--- config.mk ---
export PLATFORM = ihp-sg13g2
export DESIGN_NAME = calc_core_n
export DESIGN_NICKNAME = d
export VERILOG_FILES = /design/src/rtl/calc_core_n.sv
export SDC_FILE = /design/constraint.sdc
export NUM_CORES = 1
export LEC_CHECK = 0
export BUFFER_PORTS_ARGS = -buffer_cell sg13g2_buf_2
export CORE_AREA = 24 24 157 212
export DETAILED_ROUTE_END_ITERATION = 6
export DIE_AREA = 0 0 181 236
export PLACE_DENSITY = 0.65
export SYNTH_ARGS = -nofsm -noshare
export SYNTH_HDL_FRONTEND = slang
export SYNTH_SLANG_ARGS = --single-unit
--- constraint.sdc ---
create_clock -name clk -period 2.7 [get_ports clk]
set_input_delay 0.675 -clock clk [delete_from_list [all_inputs] [get_ports clk]]
set_output_delay 0.675 -clock clk [all_outputs]
set_load 0.02 [all_outputs]
--- src/rtl/calc_core_n.sv ---
// calc_core_n: keypad-driven NDIG-digit BCD sign-magnitude calculator core.
// Keys arrive over a valid/ready handshake. Results are computed serially,
// one BCD digit per cycle, LSD first, after a single magnitude-compare cycle.
module calc_core_n #(
    parameter int NDIG = 4
) (
    input  logic              clk,
    input  logic              reset,
    input  logic              key_valid,
    input  logic              tipo,
    input  logic [3:0]        number,
    output logic              key_ready,
    output logic [4*NDIG-1:0] disp_bcd,
    output logic              sign,
    output logic              ovf,
    output logic              busy
);

    localparam int         W      = 4 * NDIG;
    localparam logic [3:0] NDIG_C = 4'(NDIG);

    typedef enum logic [2:0] {
        S_A    = 3'd0,
        S_OP   = 3'd1,
        S_B    = 3'd2,
        S_CALC = 3'd3,
        S_RES  = 3'd4,
        S_ERR  = 3'd5
    } state_t;

    // Shift one BCD digit into the LSD position, dropping the MSD.
    function automatic logic [W-1:0] shift_digit(input logic [W-1:0] m, input logic [3:0] d);
        logic [W-1:0] r;
        r      = m << 3'd4;
        r[3:0] = d;
        return r;
    endfunction

    // Decimal digit add: returns {carry_out, digit}.
    function automatic logic [4:0] bcd_add_digit(input logic [3:0] x, input logic [3:0] y, input logic ci);
        logic [4:0] s;
        s = {1'b0, x} + {1'b0, y} + {4'b0000, ci};
        if (s > 5'd9) begin
            return {1'b1, s[3:0] + 4'd6};
        end else begin
            return {1'b0, s[3:0]};
        end
    endfunction

    // Decimal digit subtract x - y - bi: returns {borrow_out, digit}.
    function automatic logic [4:0] bcd_sub_digit(input logic [3:0] x, input logic [3:0] y, input logic bi);
        logic [4:0] t;
        t = {1'b0, y} + {4'b0000, bi};
        if ({1'b0, x} >= t) begin
            return {1'b0, x - t[3:0]};
        end else begin
            return {1'b1, x + 4'd10 - t[3:0]};
        end
    endfunction

    // Architectural and sequencing registers
    state_t       state_r, state_s;
    logic [W-1:0] ma_r, ma_s;
    logic         sa_r, sa_s;
    logic [W-1:0] mb_r, mb_s;
    logic [3:0]   cnt_r, cnt_s;
    logic         op_r, op_s;          // 0 = add, 1 = sub
    logic         last_r, last_s;
    logic         nop_r, nop_s;        // operator to continue with after a chained calc
    logic         chain_r, chain_s;
    logic         ovf_r, ovf_s;
    logic [3:0]   step_r, step_s;      // 0 = compare cycle, 1..NDIG = digit cycles
    logic         add_mode_r, add_mode_s;
    logic         swap_r, swap_s;      // subtract mb - ma instead of ma - mb
    logic         carry_r, carry_s;
    logic [W-1:0] res_r, res_s;
    logic [W-1:0] disp_r, disp_s;
    logic         sign_r, sign_s;
    logic         busy_r, busy_s;
    logic         key_ready_r, key_ready_s;

    // Key decode and datapath temporaries
    logic         key_fire_s;
    logic         is_digit_s, is_add_s, is_sub_s, is_eq_s, is_clr_s, is_addsub_s;
    logic [3:0]   idx_s;
    logic [3:0]   x_dig_s, y_dig_s;
    logic [4:0]   dig_res_s;
    logic [W-1:0] res_w_s;
    logic         rsign_s;

    assign key_fire_s  = key_valid && key_ready_r;
    assign is_digit_s  = !tipo && (number <= 4'd9);
    assign is_add_s    = tipo && (number == 4'hA);
    assign is_sub_s    = tipo && (number == 4'hB);
    assign is_eq_s     = tipo && (number == 4'hC);
    assign is_clr_s    = tipo && (number == 4'hF);
    assign is_addsub_s = is_add_s || is_sub_s;
    assign idx_s       = step_r - 4'd1;

    // Serial digit datapath: select the current digit pair, add or subtract it, merge into the result
    always_comb begin
        x_dig_s = 4'd0;
        y_dig_s = 4'd0;
        for (int i = 0; i < NDIG; i++) begin
            if (idx_s == 4'(i)) begin
                x_dig_s = swap_r ? mb_r[4*i +: 4] : ma_r[4*i +: 4];
                y_dig_s = swap_r ? ma_r[4*i +: 4] : mb_r[4*i +: 4];
            end else begin
                x_dig_s = x_dig_s;
                y_dig_s = y_dig_s;
            end
        end
        if (add_mode_r) begin
            dig_res_s = bcd_add_digit(x_dig_s, y_dig_s, carry_r);
        end else begin
            dig_res_s = bcd_sub_digit(x_dig_s, y_dig_s, carry_r);
        end
        res_w_s = res_r;
        for (int i = 0; i < NDIG; i++) begin
            if (idx_s == 4'(i)) begin
                res_w_s[4*i +: 4] = dig_res_s[3:0];
            end else begin
                res_w_s = res_w_s;
            end
        end
        if (res_w_s == {W{1'b0}}) begin
            rsign_s = 1'b0;
        end else if (add_mode_r) begin
            rsign_s = sa_r;
        end else if (swap_r) begin
            rsign_s = op_r;
        end else begin
            rsign_s = sa_r;
        end
    end

    // Next-state, register update and output selection
    always_comb begin
        state_s    = state_r;
        ma_s       = ma_r;
        sa_s       = sa_r;
        mb_s       = mb_r;
        cnt_s      = cnt_r;
        op_s       = op_r;
        last_s     = last_r;
        nop_s      = nop_r;
        chain_s    = chain_r;
        ovf_s      = ovf_r;
        step_s     = step_r;
        add_mode_s = add_mode_r;
        swap_s     = swap_r;
        carry_s    = carry_r;
        res_s      = res_r;

        if (key_fire_s && is_clr_s) begin
            state_s = S_A;
            ma_s    = {W{1'b0}};
            sa_s    = 1'b0;
            mb_s    = {W{1'b0}};
            cnt_s   = 4'd0;
            op_s    = 1'b0;
            last_s  = 1'b0;
            nop_s   = 1'b0;
            chain_s = 1'b0;
            ovf_s   = 1'b0;
            step_s  = 4'd0;
        end else begin
            case (state_r)
                S_A: begin
                    if (key_fire_s && is_digit_s) begin
                        if (cnt_r < NDIG_C) begin
                            ma_s = shift_digit(ma_r, number);
                            // leading zeros do not use up a digit position
                            cnt_s = (cnt_r != 4'd0 || number != 4'd0) ? cnt_r + 4'd1 : cnt_r;
                        end else begin
                            ma_s = ma_r;
                        end
                    end else if (key_fire_s && is_addsub_s) begin
                        op_s    = is_sub_s;
                        state_s = S_OP;
                    end else begin
                        state_s = S_A;
                    end
                end
                S_OP: begin
                    if (key_fire_s && is_digit_s) begin
                        mb_s       = {W{1'b0}};
                        mb_s[3:0]  = number;
                        cnt_s      = (number != 4'd0) ? 4'd1 : 4'd0;
                        state_s    = S_B;
                    end else if (key_fire_s && is_addsub_s) begin
                        op_s = is_sub_s;
                    end else begin
                        state_s = S_OP;
                    end
                end
                S_B: begin
                    if (key_fire_s && is_digit_s) begin
                        if (cnt_r < NDIG_C) begin
                            mb_s  = shift_digit(mb_r, number);
                            cnt_s = (cnt_r != 4'd0 || number != 4'd0) ? cnt_r + 4'd1 : cnt_r;
                        end else begin
                            mb_s = mb_r;
                        end
                    end else if (key_fire_s && (is_addsub_s || is_eq_s)) begin
                        nop_s   = is_sub_s;
                        chain_s = is_addsub_s;
                        step_s  = 4'd0;
                        carry_s = 1'b0;
                        res_s   = {W{1'b0}};
                        state_s = S_CALC;
                    end else begin
                        state_s = S_B;
                    end
                end
                S_CALC: begin
                    if (step_r == 4'd0) begin
                        add_mode_s = (sa_r == op_r);
                        swap_s     = (ma_r < mb_r);
                        carry_s    = 1'b0;
                        step_s     = 4'd1;
                    end else begin
                        res_s   = res_w_s;
                        carry_s = dig_res_s[4];
                        if (step_r == NDIG_C) begin
                            ma_s   = res_w_s;
                            sa_s   = rsign_s;
                            last_s = op_r;
                            step_s = 4'd0;
                            if (add_mode_r && dig_res_s[4]) begin
                                ovf_s   = 1'b1;
                                state_s = S_ERR;
                            end else if (chain_r) begin
                                op_s    = nop_r;
                                state_s = S_OP;
                            end else begin
                                state_s = S_RES;
                            end
                        end else begin
                            step_s = step_r + 4'd1;
                        end
                    end
                end
                S_RES: begin
                    if (key_fire_s && is_digit_s) begin
                        ma_s      = {W{1'b0}};
                        ma_s[3:0] = number;
                        sa_s      = 1'b0;
                        cnt_s     = (number != 4'd0) ? 4'd1 : 4'd0;
                        state_s   = S_A;
                    end else if (key_fire_s && is_addsub_s) begin
                        op_s    = is_sub_s;
                        state_s = S_OP;
                    end else if (key_fire_s && is_eq_s) begin
                        // repeat the previous operation with the unchanged entry
                        op_s    = last_r;
                        chain_s = 1'b0;
                        step_s  = 4'd0;
                        carry_s = 1'b0;
                        res_s   = {W{1'b0}};
                        state_s = S_CALC;
                    end else begin
                        state_s = S_RES;
                    end
                end
                S_ERR: begin
                    state_s = S_ERR;
                end
                default: begin
                    state_s = S_A;
                end
            endcase
        end

        if (state_s == S_B || state_s == S_CALC) begin
            disp_s = mb_s;
            sign_s = 1'b0;
        end else begin
            disp_s = ma_s;
            sign_s = sa_s;
        end
        busy_s      = (state_s == S_CALC);
        key_ready_s = (state_s != S_CALC);
    end

    // State and output registers with synchronous reset
    always_ff @(posedge clk) begin
        if (reset) begin
            state_r     <= S_A;
            ma_r        <= {W{1'b0}};
            sa_r        <= 1'b0;
            mb_r        <= {W{1'b0}};
            cnt_r       <= 4'd0;
            op_r        <= 1'b0;
            last_r      <= 1'b0;
            nop_r       <= 1'b0;
            chain_r     <= 1'b0;
            ovf_r       <= 1'b0;
            step_r      <= 4'd0;
            add_mode_r  <= 1'b0;
            swap_r      <= 1'b0;
            carry_r     <= 1'b0;
            res_r       <= {W{1'b0}};
            disp_r      <= {W{1'b0}};
            sign_r      <= 1'b0;
            busy_r      <= 1'b0;
            key_ready_r <= 1'b1;
        end else begin
            state_r     <= state_s;
            ma_r        <= ma_s;
            sa_r        <= sa_s;
            mb_r        <= mb_s;
            cnt_r       <= cnt_s;
            op_r        <= op_s;
            last_r      <= last_s;
            nop_r       <= nop_s;
            chain_r     <= chain_s;
            ovf_r       <= ovf_s;
            step_r      <= step_s;
            add_mode_r  <= add_mode_s;
            swap_r      <= swap_s;
            carry_r     <= carry_s;
            res_r       <= res_s;
            disp_r      <= disp_s;
            sign_r      <= sign_s;
            busy_r      <= busy_s;
            key_ready_r <= key_ready_s;
        end
    end

    assign key_ready = key_ready_r;
    assign disp_bcd  = disp_r;
    assign sign      = sign_r;
    assign ovf       = ovf_r;
    assign busy      = busy_r;

endmodule

==> results of run 1 <==
-- final timing paths --
kind / cells after the start / startpoint / to / slack, ns
hold / removal: 2 / cnt_r[3]$_SDFFE_PP0P_ / cnt_r[3]$_SDFFE_PP0P_ / 0.29
setup / recovery: 15 / step_r[1]$_SDFFE_PP0P_ / sign$_SDFF_PP0_ / 0.17
hold reg to reg: 2 / cnt_r[3]$_SDFFE_PP0P_ / cnt_r[3]$_SDFFE_PP0P_ / 0.29
setup reg to reg: 15 / step_r[1]$_SDFFE_PP0P_ / sign$_SDFF_PP0_ / 0.17
-- timing repair --
| item | 4_1_cts | 5_1_grt |
|---|---|---|
| endpoints found under the setup margin | 0 | 17 |
| resized for setup | 0 | 11 |
| setup buffers | 0 | 16 |
-- sequential cells by signal (all words and copies together), names as in the netlist, 3 cells and up --
signal and count:
cnt_r 4, state_r 3, res_r 16, ma_r 16, step_r 4, mb_r 16, disp_bcd 16
-- worst max-delay path, stage by stage (launching register included) --
cell and delay (ns):
dfrbpq_2 0.22, buf_2 0.12, mux2_1 0.17, nand3_1 0.15, a221oi_1 0.30, buf_1 0.16, nor2_1 0.04, nor3_1 0.14
a221oi_1 0.14, nand3_1 0.08, nand4_1 0.12, a221oi_1 0.16, a22oi_1 0.20, buf_1 0.12, a221oi_1 0.18, a21oi_1 0.10
-- cell families after synthesis --
logic type                synth area share
other                            0.0006263
and+or+nand+nor                     0.2881
DFF                                 0.3678
xor gates and xnor gates           0.02255
buffers and inverters              0.08580
muxes                              0.04697
AOI/OAI and AO/OA                   0.1882
-- stage by stage --
stage | instance area [sq um] | worst slack [ns]
2_1_floorplan | 12210 | 0.4568
3_3_place_gp | 12310 | 0.09254
3_5_place_dp | 12310 | 0.05721
4_1_cts | 13110 | 0.05436
5_1_grt | 13270 | -0.01198
6_report | 13270 | 0.1684
-- power by group through the flow --
stage                     clock (mW)  sequential [mW]  combinational, mW
after global routing            1.38             1.77              0.166
after CTS                       1.33             1.77              0.147
final                           1.31             1.77              0.148
after floorplan                    0             1.79             0.0939
after detailed placement           0             1.79              0.147
after global placement             0             1.79              0.146
-- final cells by class --
class | count | area, sq um | area share
Multi-Input combinational cell | 628 | 6332 | 0.4772
Sequential cell | 87 | 4264 | 0.3213
Timing Repair Buffer | 129 | 1043 | 0.07862
Clock buffer | 17 | 749.3 | 0.05647
Tie cell | 87 | 631.4 | 0.04758
Inverter | 37 | 201.4 | 0.01518
Clock inverter | 9 | 48.99 | 0.003692
-- layout by cell type, fill, tap and decap left out, types with 29 or more instances in the layout --
master and count:
a21oi_1 53, a221oi_1 35, a22oi_1 43, and2_1 29
buf_1 86, buf_2 41, dfrbpq_1 86, inv_1 46
mux2_1 30, nand2_1 57, nor2_1 110, nor3_1 32
o21ai_1 57, tiehi 87
-- layer usage --
layer   part of all wire  routed length [um]  up-vias
Metal4             0.082                2195        3
Metal2              0.54               14630     2946
Metal1                 -                   -     3213
Metal3              0.37               10070      288
Metal5           0.00089                  24        -
==> impl_metrics.json, run 1 <==
{
  "diodes": 0,
  "status": "complete, but fails checks",
  "fillCellCount": 1477,
  "synth_flop_cell": "dfrbpq_1",
  "leakagePower_nw": 758.3,
  "grt_usage": 0.08411,
  "core-area_sq_mm": 0.02463,
  "synth_seq_cells": 87,
  "wirelength_um": 26920,
  "start_util": 0.4706,
  "fmax_mhz": 395.0,
  "p_per_area_mw_per_mm2": 243.7,
  "critPathLaunchType": "flop",
  "worst_hold_slack_ns": 0.2916,
  "p_comb_frac": 0.046,
  "peakVddDrop_uv": 1667,
  "drv_cap": 0,
  "yosys.cell_types.count": 37,
  "ant_nets": 0,
  "postCtsHoldBufs": 0,
  "internal_power_mw": 2.711,
  "ys_top_cells_by_area": "dfrbpq_1 (37%), nor2_1 (6.9%), mux2_1 (4.7%), o21ai_1 (4.5%), a221oi_1 (4.4%)",
  "hold_violations": 0,
  "first_global_vias": 6046,
  "worstPathRequired_ns": 2.86,
  "dieArea_sq_mm": 0.04272,
  "clock_path_buffers": 2,
  "drc": 0,
  "gr-max-usage-layer": "Metal2",
  "wl_per_cell_um": 27.08,
  "grt_pass1_wl_um": 41070,
  "min_period_ns": 2.532,
  "p_clk_frac": 0.406,
  "layout-drive-gt1-share": 0.08048,
  "synthTopCellsByCount": "nor2_1 (110), dfrbpq_1 (87), nand2_1 (58)",
  "cts_inserted_buffers": 17,
  "pin_count": 28,
  "final_cells": 994,
  "critPathKind": "flop to flop",
  "tap_cells": 0,
  "slew_violations": 0,
  "portBuffers": 27,
  "p_sw_frac": 0.1617,
  "tightest_slew_ns": 0.4289,
  "root_buffer": "buf_8",
  "clkTransAtPathRegs_ns": 0.03,
  "synth_most_common_cell": "nor2_1",
  "clk_latency_ns": 0.29,
  "p_sw_mw": 0.5231,
  "crit_fanout": 8,
  "vias": 6450,
  "drt_iter0_drc": 556,
  "seqPwrFrac": 0.548,
  "cts_tree": "done",
  "placed_cells": 952,
  "syn_area_per_cell_sq_um": 14.08,
  "setup_tns_ns": 0,
  "yosys.area.top_type_share": 0.3678,
  "worstPathArrival_ns": 2.69,
  "fin_util": 0.5389,
  "design.final.nets": 995,
  "dp_hpwl_um": 21840,
  "htree_levels": 4,
  "power.total_mw": 3.235,
  "syn_area_sq_mm": 0.01159,
  "use_metal3": 0.1098,
  "grt-ovfl-total": 0,
  "first_pass_iters": 5,
  "cts.sinks": 87,
  "dieHeight_um": 236,
  "yosysSeqAreaShare": 0.3678,
  "violations": "max-fanout violations",
  "grt_max_degree": 17,
  "num_rows": 49,
  "synth.largest_area_cell": "dfrbpq_1",
  "cp-end-kind": "flop",
  "use_metal2": 0.2417,
  "grtUsagemetal4": 0.002233,
  "finalSetupViolCount": 0,
  "hp-class": "flop to flop",
  "postSynthCellCount": 823,
  "finClkSkew_ns": 0.006407,
  "place.gp.congestion": 0.4796,
  "slew_headroom": 0.8290,
  "synthToLayoutAreaGrowth_pct": 14.50,
  "antenna_found_initial": 0,
  "die_w_um": 181,
  "drv_fanout": 1,
  "finalCritPeriodShare": 0.9376,
  "viasPerCell": 6.489,
  "ys_warn_count": 1
}
Power figures use the tool's default switching activity.
==> run 2, diff against run 1 <==
- RECOVER_POWER: unset -> 50
==> run 2 against run 1 <==
Count of clock-buffer cells in the layout is the same; critical path type unchanged; sequential power is essentially flat; clock power is essentially flat; maximum frequency shrank 0.68%; the flow still finishes with violations (max-fanout violations); final area shrank 0.33%; non-clock buffer count is the same; global-route usage is the same; first-iteration DRC count shrank 5.4%.
==> impl_metrics.json, run 2 (synthesis results as in run 1) <==
{
  "drv_cap": 0,
  "min_period_ns": 2.549,
  "fmax_mhz": 392.3,
  "start_util": 0.4706,
  "die_w_um": 181,
  "cpMostUsedCell": "a221oi_1",
  "tap_cells": 0,
  "dieArea_sq_mm": 0.04272,
  "min_from": "cnt_r[3]$_SDFFE_PP0P_",
  "wl_per_cell_um": 27.06,
  "clkTransAtPathRegs_ns": 0.03,
  "portBuffers": 27,
  "top_layer_used": "Metal4",
  "root_buffer": "buf_8",
  "viasPerCell": 6.557,
  "num_rows": 49,
  "worstPathArrival_ns": 2.71,
  "status": "complete, but fails checks",
  "cts.sinks": 87,
  "synthToLayoutAreaGrowth_pct": 14.12,
  "post-place-ws_ns": 0.05721,
  "wirelength_um": 26900,
  "finClkSkew_ns": 0.006486,
  "routedLengthmetal2_um": 14430,
  "worst_hold_slack_ns": 0.2916,
  "most-common-layout-cells": "nor2_1 (110), buf_1 (110), tiehi (87)",
  "crit_fanout": 8,
  "route.metal3.wl_um": 10090,
  "p_per_area_mw_per_mm2": 244.5,
  "hold_violations": 0,
  "grt_usage": 0.08411,
  "diodes": 0,
  "path_cells": "buf_8 -> mux2_1 -> nand3_1 -> and2_2 -> a221oi_1 -> buf_2 -> nor4_1 -> a221oi_1 -> buf_2 -> inv_1 -> nand3b_1 -> and3_1 -> a22oi_1 -> buf_1 -> a221oi_1 -> a21oi_1",
  "layout-drive-gt1-share": 0.05634,
  "critPathKind": "flop to flop",
  "setup_ws_ns": 0.1510,
  "r2r-end": "sign$_SDFF_PP0_",
  "clock_path_buffers": 2,
  "grt_pass1_wl_um": 41070,
  "timing.rr.start": "step_r[0]$_SDFFE_PP0P_",
  "finalCritPeriodShare": 0.9441,
  "drt_iter0_drc": 526,
  "first_global_vias": 6046,
  "tightest_slew_ns": 0.4357,
  "pin_count": 28,
  "critPathLaunchType": "flop",
  "min_path_cells": 2,
  "worstPathRequired_ns": 2.86,
  "drv_fanout": 1,
  "cp-end-kind": "flop",
  "leakagePower_nw": 758.2,
  "hp-class": "flop to flop",
  "cpPeakStageDelay_ns": 0.25,
  "design.final.nets": 995,
  "r2r_cells": 16,
  "post_dp_cell_area_sq_mm": 0.01231,
  "htree_levels": 4,
  "slew_headroom": 0.8262,
  "slew_violations": 0,
  "ant_nets": 0,
  "dp_hpwl_um": 21840,
  "violations": "max-fanout violations",
  "min_to": "cnt_r[3]$_SDFFE_PP0P_",
  "cp_top_family": "compound AO/OA/AOI/OAI gates",
  "vias": 6518,
  "final_area_sq_mm": 0.01323,
  "placed_cells": 952,
  "final_cells": 994,
  "wl_metal4_um": 2382,
  "antenna_found_initial": 0,
  "timing.reg2reg.setup_slack_ns": 0.15,
  "peakVddDrop_uv": 1672,
  "crit_path_top_delay_cell": "a221oi_1",
  "cts_inserted_buffers": 17,
  "dieHeight_um": 236,
  "cts_tree": "done",
  "place.gp.congestion": 0.4796,
  "critPathBufInv": 5,
  "grt-ovfl-total": 0,
  "drc": 0,
  "first_pass_iters": 4,
  "core-area_sq_mm": 0.02463,
  "finalSetupViolCount": 0,
  "clk_latency_ns": 0.29,
  "grt_max_degree": 17
}
run 2: cell types whose count changed in the layout (fill, tap and decap cells not counted):
| cell | change |
|---|---|
| buf_1 | +24 |
| buf_2 | -24 |
run 2: per-layer routing:
metal,global-route usage,vias up
Metal1,-,3214
Metal2,0.2417,2992
Metal3,0.1098,312
Metal4,0.002233,0
Metal5,0,-
run 2: how the worst max path moves through the flow:
stage / start / endpoint / cells past startpoint
finish: step_r[0]$_SDFFE_PP0P_ / sign$_SDFF_PP0_ / 16
detailed placement: step_r[1]$_SDFFE_PP0P_ / sign$_SDFF_PP0_ / 15
global placement: step_r[2]$_SDFFE_PP0P_ / sign$_SDFF_PP0_ / 15
floorplan: step_r[1]$_SDFFE_PP0P_ / disp_bcd[15]$_SDFF_PP0_ / 16
global route: step_r[2]$_SDFFE_PP0P_ / sign$_SDFF_PP0_ / 15
CTS: step_r[1]$_SDFFE_PP0P_ / sign$_SDFF_PP0_ / 15
run 2: layout make-up:
| cell class | instances | area (sq um) |
|---|---|---|
| clock buffer | 17 | 749.3 |
| clock inverter | 9 | 48.99 |
| fill | 1485 | 11400 |
| inverter | 37 | 201.4 |
| multi-input combinational | 628 | 6332 |
| sequential | 87 | 4264 |
| tie | 87 | 631.4 |
| timing repair buffer | 129 | 999.7 |
run 2: report_power, final:
part           switching (mW)  internal, mW  total, mW
clock                   0.420         0.896       1.32
sequential            0.00656          1.77       1.77
combinational          0.0984        0.0473      0.146
total                   0.525          2.71       3.23
run 2: tightest hold or removal path, cell delays in order, from the launching register on:
cell and delay [ns]:
dfrbpq_1 0.17, inv_1 0.04, nor2_1 0.04
run 2: timing repair:
item / in CTS / in global routing
gates resized for setup: 0 / 11
setup buffers: 0 / 16
hold buffers: 0 / 0
setup endpoints to repair: 0 / 17
run 2: through the flow:
stage          power [mW]    util  TNS [ns]
2_1_floorplan       1.885       -         0
3_3_place_gp        1.934  0.4999         0
3_5_place_dp        1.935  0.4999         0
4_1_cts             3.250  0.5323         0
5_1_grt             3.314  0.5371  -0.02118
6_report            3.234  0.5371         0
==> run 3, diff against run 2 <==
- PLACE_DENSITY: 0.65 -> unset
- PLACE_DENSITY_LB_ADDON: unset -> 0.08
==> run 3 against run 2 <==
The run still ends with max-fanout violations unresolved; wire length increased by 3.0%; final area decreased by 0.16%; register-to-register slack about the same; first-iteration DRC count decreased by 1.5%; worst hold slack about the same; final cell count decreased by 0.40%; core utilization decreased by 0.088 points; critical path type unchanged.
==> impl_metrics.json, run 3 (synthesis results as in run 1) <==
{
  "hp-class": "flop to flop",
  "tightest_slew_ns": 0.3693,
  "dieHeight_um": 236,
  "wl_per_cell_um": 27.98,
  "finalCritPeriodShare": 0.9446,
  "timing.reg2reg.setup_slack_ns": 0.15,
  "min_from": "cnt_r[3]$_SDFFE_PP0P_",
  "layout_commonest_cell": "nor2_1",
  "vias": 6622,
  "slew_violations": 0,
  "min_path_cells": 2,
  "critPathKind": "flop to flop",
  "power.total_mw": 3.234,
  "worstPathRequired_ns": 2.86,
  "r2r-end": "sa_r$_SDFF_PP0_",
  "worst_hold_slack_ns": 0.2918,
  "timing.rr.start": "step_r[2]$_SDFFE_PP0P_",
  "wl_metal4_um": 2836,
  "slew_headroom": 0.8527,
  "core-area_sq_mm": 0.02463,
  "diodes": 0,
  "clk_latency_ns": 0.30,
  "cts_inserted_buffers": 17,
  "grt_pass1_wl_um": 42570,
  "peakVddDrop_uv": 2693,
  "start_util": 0.4706,
  "tap_cells": 0,
  "cp-end-kind": "flop",
  "leakagePower_nw": 759.7,
  "die_w_um": 181,
  "ant_nets": 0,
  "portBuffers": 27,
  "finalSetupViolCount": 0,
  "viasPerCell": 6.689,
  "layout-drive-gt1-share": 0.05859,
  "grt_max_degree": 17,
  "drv_fanout": 1,
  "most-common-layout-cells": "nor2_1 (109), buf_1 (106), tiehi (87)",
  "final_area_sq_mm": 0.01321,
  "min_period_ns": 2.550,
  "dieArea_sq_mm": 0.04272,
  "hold_violations": 0,
  "route.metal3.wl_um": 10360,
  "final_cells": 990,
  "cts_tree": "done",
  "cts.sinks": 87,
  "clock_path_buffers": 2,
  "dp_hpwl_um": 22600,
  "first_global_vias": 6218,
  "postCtsHoldBufs": 0,
  "antenna_found_initial": 0,
  "grt_usage": 0.08747,
  "violations": "max-fanout violations",
  "place.gp.congestion": 0.5190,
  "first_pass_iters": 5,
  "design.final.nets": 991,
  "root_buffer": "buf_8",
  "pin_count": 28,
  "finClkSkew_ns": 0.006491,
  "post_dp_cell_area_sq_mm": 0.01227,
  "wirelength_um": 27700,
  "crit_fanout": 7,
  "drc": 0,
  "r2r_cells": 15,
  "min_to": "cnt_r[3]$_SDFFE_PP0P_",
  "htree_levels": 4,
  "status": "complete, but fails checks",
  "grt-ovfl-total": 0,
  "p_per_area_mw_per_mm2": 244.9,
  "drt_iter0_drc": 518,
  "critPathLaunchType": "flop",
  "routedLengthmetal2_um": 14510,
  "num_rows": 49,
  "placed_cells": 949,
  "worstPathArrival_ns": 2.71,
  "synthToLayoutAreaGrowth_pct": 13.93,
  "clkTransAtPathRegs_ns": 0.03,
  "fmax_mhz": 392.1,
  "drv_cap": 0
}
[run 3: worst max path at each step]
stage,from,end,cells after the start
2_1_floorplan,step_r[1]$_SDFFE_PP0P_,disp_bcd[15]$_SDFF_PP0_,16
3_3_place_gp,step_r[1]$_SDFFE_PP0P_,sign$_SDFF_PP0_,15
3_5_place_dp,step_r[1]$_SDFFE_PP0P_,sign$_SDFF_PP0_,15
4_1_cts,step_r[1]$_SDFFE_PP0P_,sign$_SDFF_PP0_,15
5_1_grt,step_r[2]$_SDFFE_PP0P_,sign$_SDFF_PP0_,14
6_report,step_r[2]$_SDFFE_PP0P_,sa_r$_SDFF_PP0_,15
[run 3: routing by layer]
metal | up-vias | part of all wire | track usage
Metal4 | 0 | 0.10 | 0.01180
Metal3 | 371 | 0.37 | 0.1143
Metal2 | 3044 | 0.52 | 0.2417
Metal5 | - | 0 | 0
Metal1 | 3207 | - | -
[run 3: critical path, stage by stage, from the launching register on]
cell      delay [ns]
dfrbpq_1        0.25
buf_1           0.15
nand3b_1        0.10
a21o_1          0.15
and2_1          0.14
buf_1           0.13
o21ai_1         0.14
and4_1          0.15
or4_1           0.26
nand3_1         0.06
nand4_1         0.12
a221oi_1        0.18
a22oi_1         0.14
buf_8           0.11
a221oi_1        0.23
a21oi_1         0.13
[run 3: per-stage QoR]
stage | setup WS (ns) | setup TNS [ns] | util
after floorplan | 0.4568 | 0 | -
after global placement | 0.02779 | 0 | 0.4984
after detailed placement | -0.01204 | -0.01318 | 0.4984
after CTS | 0.07729 | 0 | 0.5312
after global routing | -0.03068 | -0.05993 | 0.5362
final | 0.1495 | 0 | 0.5362
[run 3: timing repair]
| action | CTS | global route |
|---|---|---|
| setup endpoints to repair | 2 | 17 |
| setup buffers | 1 | 14 |
| resized for setup | 1 | 10 |
| pin swaps | 0 | 10 |
[run 3: layout make-up]
class                   instances  area [sq um]
clock buffers                  17         749.3
clock inverters                 9         48.99
fillers                      1473         11420
inverters                      37         201.4
multi-input cells             628          6340
flip-flops and latches         87          4264
tie cells                      87         631.4
repair buffers                125         970.7
[run 3: report_power, final]
part / total [mW] / switching (mW) / internal [mW]
clock: 1.32 / 0.421 / 0.896
combinational: 0.145 / 0.0988 / 0.0462
sequential: 1.77 / 0.00598 / 1.77
